===== config.mk =====
export PLATFORM = ihp-sg13g2
export DESIGN_NAME = ex_result_collect
export DESIGN_NICKNAME = d
export VERILOG_FILES = /design/src/rtl/ex_result_collect.sv
export SDC_FILE = /design/constraint.sdc
export NUM_CORES = 1
export LEC_CHECK = 0
export ABC_AREA = 1
export BUFFER_PORTS_ARGS = -buffer_cell sg13g2_buf_4
export CORE_UTILIZATION = 59
export CTS_BUF_LIST = sg13g2_buf_4
export DETAILED_ROUTE_END_ITERATION = 12
export GPL_TIMING_DRIVEN = 0
export PLACE_DENSITY_LB_ADDON = 0.25
export SLEW_MARGIN = 40
export SYNTH_ARGS = -nofsm -noshare
export SYNTH_HDL_FRONTEND = slang
export SYNTH_SLANG_ARGS = --single-unit

===== constraint.sdc =====
create_clock -name clk -period 2.6 [get_ports clk]
set_clock_uncertainty 0.2 [all_clocks]
set_input_delay 0.52 -clock clk [delete_from_list [all_inputs] [get_ports clk]]
set_output_delay 0.52 -clock clk [all_outputs]
set_load 0.01 [all_outputs]

===== src/rtl/ex_result_collect.sv =====
// rtl/ex_result_collect.sv - EX-stage result selector with multi-cycle unit stall/wait and timeout
module ex_result_collect #(
  parameter int                   DATA_WIDTH = 32,
  parameter int                   NUM_UNITS  = 4,
  parameter int                   TAG_WIDTH  = 5,
  parameter logic [NUM_UNITS-1:0] MULTI_MASK = 4'b0110,
  parameter int                   TIMEOUT    = 64
) (
  input  logic                            clk,
  input  logic                            rst,
  input  logic                            flush,
  input  logic                            issue_valid,
  input  logic [NUM_UNITS-1:0]            issue_sel,
  input  logic [TAG_WIDTH-1:0]            issue_tag,
  input  logic [NUM_UNITS*DATA_WIDTH-1:0] unit_result,
  input  logic [NUM_UNITS-1:0]            unit_done,
  output logic                            out_valid,
  output logic [DATA_WIDTH-1:0]           out_data,
  output logic [TAG_WIDTH-1:0]            out_tag,
  output logic                            stall_req,
  output logic                            sel_error
);

  localparam int CW = $clog2(TIMEOUT);

  typedef enum logic {S_IDLE, S_WAIT} state_t;

  state_t                state_q;
  logic [CW-1:0]         cnt_q;
  logic [NUM_UNITS-1:0]  cap_sel_q;
  logic [TAG_WIDTH-1:0]  cap_tag_q;
  logic                  out_valid_q;
  logic [DATA_WIDTH-1:0] out_data_q;
  logic [TAG_WIDTH-1:0]  out_tag_q;
  logic                  sel_error_q;

  logic issue_onehot;
  logic issue_multi;
  logic done_hit;

  // AND-OR mux over the packed unit results; select is known one-hot here
  function automatic logic [DATA_WIDTH-1:0] pick(input logic [NUM_UNITS-1:0]            s,
                                                 input logic [NUM_UNITS*DATA_WIDTH-1:0] r);
    logic [DATA_WIDTH-1:0] v;
    v = '0;
    for (int k = 0; k < NUM_UNITS; k++) begin
      if (s[k]) v = v | r[k*DATA_WIDTH +: DATA_WIDTH];
    end
    return v;
  endfunction

  assign issue_onehot = (issue_sel != '0) &&
                        ((issue_sel & (issue_sel - NUM_UNITS'(1))) == '0);
  assign issue_multi  = |(issue_sel & MULTI_MASK);
  assign done_hit     = |(unit_done & cap_sel_q);

  // Stall drops in the done cycle so the issue stage can advance alongside the result
  always_comb begin
    stall_req = 1'b0;
    if (state_q == S_IDLE) stall_req = issue_valid && issue_onehot && issue_multi;
    else                   stall_req = !done_hit;
  end

  always_ff @(posedge clk) begin
    if (rst) begin
      state_q     <= S_IDLE;
      cnt_q       <= '0;
      cap_sel_q   <= '0;
      cap_tag_q   <= '0;
      out_valid_q <= 1'b0;
      out_data_q  <= '0;
      out_tag_q   <= '0;
      sel_error_q <= 1'b0;
    end else if (flush) begin
      state_q     <= S_IDLE;
      cnt_q       <= '0;
      out_valid_q <= 1'b0;
      sel_error_q <= 1'b0;
    end else begin
      out_valid_q <= 1'b0;
      sel_error_q <= 1'b0;
      case (state_q)
        S_IDLE: begin
          if (issue_valid) begin
            if (!issue_onehot) begin
              out_valid_q <= 1'b1;
              out_data_q  <= '0;
              out_tag_q   <= issue_tag;
              sel_error_q <= 1'b1;
            end else if (issue_multi) begin
              cap_sel_q <= issue_sel;
              cap_tag_q <= issue_tag;
              cnt_q     <= '0;
              state_q   <= S_WAIT;
            end else begin
              out_valid_q <= 1'b1;
              out_data_q  <= pick(issue_sel, unit_result);
              out_tag_q   <= issue_tag;
            end
          end
        end
        S_WAIT: begin
          // Done is tested before the timeout so a done on the final count still completes
          if (done_hit) begin
            out_valid_q <= 1'b1;
            out_data_q  <= pick(cap_sel_q, unit_result);
            out_tag_q   <= cap_tag_q;
            cnt_q       <= '0;
            state_q     <= S_IDLE;
          end else if (cnt_q == CW'(TIMEOUT - 1)) begin
            sel_error_q <= 1'b1;
            cnt_q       <= '0;
            state_q     <= S_IDLE;
          end else begin
            cnt_q <= cnt_q + CW'(1);
          end
        end
        default: state_q <= S_IDLE;
      endcase
    end
  end

  assign out_valid = out_valid_q;
  assign out_data  = out_data_q;
  assign out_tag   = out_tag_q;
  assign sel_error = sel_error_q;

endmodule


[Yosys cells after proc, flatten, opt, wreduce, memory -nomap -nowiden]
Index checks and enable logic that the tools add are counted.
Word-level totals
  output and inout bits: 40
  logic and storage cells: 109
  bits of input ports: 145
  register bits after elaboration: 55
Operators by class
  equal/unequal tests: 6
  reductions and logical operators: 12
  bitwise gates (word level): 10
  add/sub/neg operators: 2
  multiplexer cells: 71
Operator list (number)
  2-to-1 mux 32 bit: 42
  bitwise OR 32 bit: 6
  case mux 32 bit (2 select lines): 1
  2-to-1 mux 6 bit: 5
  2-to-1 mux 5 bit: 4
  2-to-1 mux 1 bit: 14
  case mux 6 bit (2 select lines): 1
  case mux 5 bit (2 select lines): 1
  AND 4 bit: 2
  adder 6 x 1 -> 6 bit (second input constant): 1
  == test 6 bit (second input constant): 1
  inequality test 2 bit (second input constant): 3
  case mux 1 bit (2 select lines): 3
  AND reduction 5 bit: 1
  zero test 4 bit: 1
  AND reduction 4 bit: 1
  nonzero test 4 bit: 1
  OR reduction 2 bit: 2
  OR reduction 4 bit: 1
  subtractor 4 x 1 -> 4 bit (second input constant): 1
  logical AND 1 bit: 3
  inequality test 3 bit (second input constant): 1
  AND reduction 3 bit: 1
  inequality test 2 x 1 -> 1 bit (second input constant): 1
  other kinds (2): 3

[Longest topological paths before layout]
  depth in word-level cells: 31
  mapped depth: 12
  gate-level depth less buffers: 9

[Least setup slack after synthesis]
OpenSTA, ideal clock, no wires.
  kind: input-to-output
  from: input port issue_sel[3]
  to: output port stall_req
  arrival time: 0.994 ns
  path slack: 0.886 ns
  path buffers: 1
  required time: 1.880 ns
  stages on the path: 6
  cells stage by stage: buf_4 > inv_2 > nand4_1 > nor2_2 > nand2_1 > nand2_1
On the way
  cells in the longest elaborated chain, start to end: 7
  elaborated cells between the ends (all ways): 8
  those cells by class: 1 x add/sub; 1 x mux; 1 x bitwise; 5 x reduce/logical
RTL lines
  from (decl): line 13  | input logic [NUM_UNITS-1:0] issue_sel,
  subtractor 4 x 1 -> 4 bit: line 53  | ((issue_sel & (issue_sel - NUM_UNITS'(1))) == '0);
  AND 4 bit: line 53
  zero test 4 bit: line 53
  logical AND 1 bit *: line 52  | assign issue_onehot = (issue_sel != '0) &&
  logical AND 1 bit * (2 in a row): line 60  | if (state_q == S_IDLE) stall_req = issue_valid && issue_onehot && issue_multi;
  2-to-1 mux 1 bit *: line 60
  to (decl): line 20  | output logic stall_req,
Every way passes the cells marked *; elsewhere a longest branch is shown, timed or not.

[Final worst setup path]
  from: input port issue_sel[2]
  to: register out_data_q[25] (netlist: out_data[25])
On the way
  cells in the longest elaborated chain, start to end: 13
  elaborated cells between the ends (all ways): 21
  those cells by class: 1 x add/sub; 1 x eq/ne; 12 x mux; 2 x bitwise; 5 x reduce/logical
RTL lines
  2-to-1 mux 32 bit: line 47  | if (s[k]) v = v | r[k*DATA_WIDTH +: DATA_WIDTH];
  2-to-1 mux 32 bit: line 90  | end else if (issue_multi) begin
  2-to-1 mux 32 bit: line 85  | if (!issue_onehot) begin
  2-to-1 mux 32 bit: line 84  | if (issue_valid) begin
  2-to-1 mux 32 bit: line 82  | case (state_q)
  2-to-1 mux 32 bit: line 74  | end else if (flush) begin
  2-to-1 mux 32 bit: line 65  | if (rst) begin
  bitwise OR 32 bit: line 47
  2-to-1 mux 32 bit: line 47
  2-to-1 mux 32 bit: line 90
  2-to-1 mux 32 bit: line 85
  2-to-1 mux 32 bit: line 84
  case mux 32 bit (2 select lines): line 82
  to (signal assigned): line 97  | out_data_q <= pick(issue_sel, unit_result);
  to (signal assigned): line 106  | out_data_q <= pick(cap_sel_q, unit_result);
  to (decl): line 33  | logic [DATA_WIDTH-1:0] out_data_q;
Several ways; a longest one is shown, not always the timed one. The select of a mux whose other input is x is not followed.
A chain may end at the register's enable or synchronous reset.

==> flow_metrics.env <==
export IMPL_syn_to_final_growth_pct=37.91
export IMPL_period_share_pct=88.38
export IMPL_ctsLongestPathBuffers=2
export IMPL_dp_hpwl_um=24440
export IMPL_yosys_warnings=1
export IMPL_drtIter0Drc=692
export IMPL_clk_latency_ps=250
export IMPL_synth_most_common_cell="nand2_1"
export IMPL_ios=185
export IMPL_stdcell_count=1153
export IMPL_hold_depth=2
export IMPL_core_area_mm2=0.01504
export IMPL_drt_total_wl_um=29460
export IMPL_worst_path_buf_inv=7
export IMPL_dieArea_mm2=0.02556
export IMPL_drt_wirelength_per_cell_um=25.55
export IMPL_post_route_min_period_ps=2298
export IMPL_hold_buffers=0
export IMPL_ys_top_cells_by_area="dfrbpq_1 29%, nand2_1 25%, o21ai_1 10%"
export IMPL_wirelength_metal2_um=13470
export IMPL_finalPower_mw=2.031
export IMPL_route_detailed_vias_per_inst=5.747
export IMPL_cts_max_level=3
export IMPL_placed_cells=1143
export IMPL_drv_fanout=0
export IMPL_drt_pass1_iterations=5
export IMPL_ant_nets=0
export IMPL_crit_chain="buf_8, buf_1, inv_4, nand2_2, nand4_1, nand2_1, nand2_1, nand2_2, buf_8, buf_1, buf_4, buf_1, nor2_1, nor2_2"
export IMPL_die_y_um=159.9
export IMPL_crit_required_ps=2520
export IMPL_metal4_wirelength_um=3226
export IMPL_p_leak_nw=247.9
export IMPL_min_path_type="reg2reg"
export IMPL_critical_path_class="in2reg"
export IMPL_cpMostUsedCell="buf_1"
export IMPL_tightest_slew_ps=334.2
export IMPL_power_density_mw_per_mm2=160.0
export IMPL_finalSetupViolCount=0
export IMPL_crit_path_end_kind="flip-flop"
export IMPL_gp_congestion=0.5521
export IMPL_seq_area_frac_synth_pct=29.28
export IMPL_holdPathEnd="cnt_q[5]$_SDFFE_PP0P_"
export IMPL_yosys_cell_types_count=25
export IMPL_antennaDiodeCount=0
export IMPL_max_stage_delay_ps=280
export IMPL_start_util_pct=61.20
export IMPL_gr_total_overflow=0
export IMPL_io_buffers=179
export IMPL_dr_wl_metal3_um=12550
export IMPL_antenna_found_initial=0
export IMPL_final_hold_violation_count=0
export IMPL_final_util_pct=84.40
export IMPL_ff2ff_path_depth=12
export IMPL_slowest_stage="buf_1"
export IMPL_taps=0
export IMPL_path_delay_family="buffers and inverters"
export IMPL_die_w_um=159.9
export IMPL_timing_rr_start="state_q$_SDFF_PP0_"
export IMPL_drc_errors=0
export IMPL_critPathArrivalTime_ps=2220
export IMPL_grtUsageTotal_pct=15.54
export IMPL_first_global_vias=6244
export IMPL_cts_root_buffer="buf_4"
export IMPL_rows=32
export IMPL_status="complete, no violations"
export IMPL_cts_setup_buffers=0
export IMPL_timing_rr_end="out_data[25]$_SDFFE_PP0P_"
export IMPL_grt_start_max_net_pins=9
export IMPL_layout_drive_gt1_share_pct=23.07
export IMPL_layout_nets=1299
export IMPL_syn_area_per_cell_um2=10.70
export IMPL_r2r_slack_ps=460
export IMPL_synth_area_mm2=0.009203
export IMPL_fmax_mhz=435.2
export IMPL_rsz0062_at_grt="no"
export IMPL_syn_inst=860
export IMPL_fin_tns_setup_ps=0
export IMPL_netlist_area_leader_share_pct=29.28
export IMPL_worstHoldStart="cnt_q[5]$_SDFFE_PP0P_"
export IMPL_cts_clk_slew_worst_paths_ps=50
export IMPL_cts_sinks=55
export IMPL_grt_pass1_wl_um=44470
export IMPL_maxSlewHeadroom_pct=86.67
export IMPL_start_kind="primary input"
export IMPL_cts_tree="built"
export IMPL_cts_made_buffers=9
export IMPL_synthTopCellsByCount="319 x nand2_1, 113 x inv_1, 104 x o21ai_1"
export IMPL_synth_largest_area_cell="dfrbpq_1"
export IMPL_finalMaxSlewViolations=0
export IMPL_drv_cap=0
export IMPL_peakVddDrop_mv=7.492
export IMPL_ys_ff_latch=55
export IMPL_via_count=6626
export IMPL_cts_resized=0
export IMPL_whs_ps=128.8
export IMPL_synthFlopType="dfrbpq_1"
export IMPL_path_max_fanout=8
## registers in the layout (all words and copies together) (netlist names)
name and cells:
out_data 32, cnt_q 6, cap_tag_q 5, out_tag 5, cap_sel_q 4, out_valid 1
sel_error 1, state_q 1
## cell families after synthesis
family	count (synthesis)	synth area share, %
other cells	1	0.07887
buf+inv	174	14.12
simple gates	514	44.89
flops	55	29.28
compound gates	114	11.32
xor+xnor	2	0.3155
## cell type report
class / count / area, um^2
Buffer: 56 / 636.9
Inverter: 118 / 662.3
Fill cell: 628 / 2346
Multi-Input combinational cell: 630 / 5202
Sequential cell: 55 / 2694
Tie cell: 55 / 399.2
Clock inverter: 1 / 5.443
Timing Repair Buffer: 229 / 2961
Clock buffer: 9 / 130.6
## power by group
| part | total [mW] | switching, mW | internal (mW) |
|---|---|---|---|
| combinational | 0.498 | 0.251 | 0.248 |
| sequential | 1.21 | 0.0139 | 1.19 |
| clock | 0.327 | 0.198 | 0.129 |
| total | 2.03 | 0.462 | 1.57 |
## how the worst max path moves through the flow
stage,start,to,slack [ps],cells after the start
2_1_floorplan,issue_sel[3],stall_req,890,6
4_1_cts,issue_sel[2],out_data[25]$_SDFFE_PP0P_,370,14
5_1_grt,issue_sel[2],out_data[25]$_SDFFE_PP0P_,240,14
3_3_place_gp,issue_sel[3],stall_req,700,7
6_report,issue_sel[2],out_data[25]$_SDFFE_PP0P_,300,14
3_5_place_dp,issue_sel[2],out_data[25]$_SDFFE_PP0P_,110,14
## worst register-to-register path, delay by kind of cell (launching register included)
kind,cells,stage delay [ps]
buf+inv,8,1290
flops,1,180
simple gates,4,360
## cell usage in the layout, fill, tap and decap left out, drive strengths merged
master,netlist,layout
nand3,33,33
nand2b,7,7
nor2,97,97
xor2,1,1
nand3b,2,2
nand4,33,33
inv,118,119
nor2b,9,9
nand2,331,331
a21oi,6,6
nor3,2,2
buf,56,294
o21ai,104,104
xnor2,1,1
tiehi,1,55
dfrbpq,55,55
a22oi,4,4
## stage by stage
| step | setup slack [ps] | instance area, um^2 |
|---|---|---|
| after floorplan | 886.0 | 9595 |
| after global placement | 695.3 | 12190 |
| after detailed placement | 112.7 | 12560 |
| after CTS | 371.8 | 12690 |
| after global routing | 244.1 | 12690 |
| final | 302.1 | 12690 |
## per-layer routing
metal   share of wire [%]  up-vias  track usage (%)
Metal3                 43      467            23.63
Metal2                 46     2906            39.04
Metal4                 11       23            1.544
Metal5               0.71        -                0
Metal1                  -     3230                -
No activity file was read; power rests on OpenSTA's default activity.
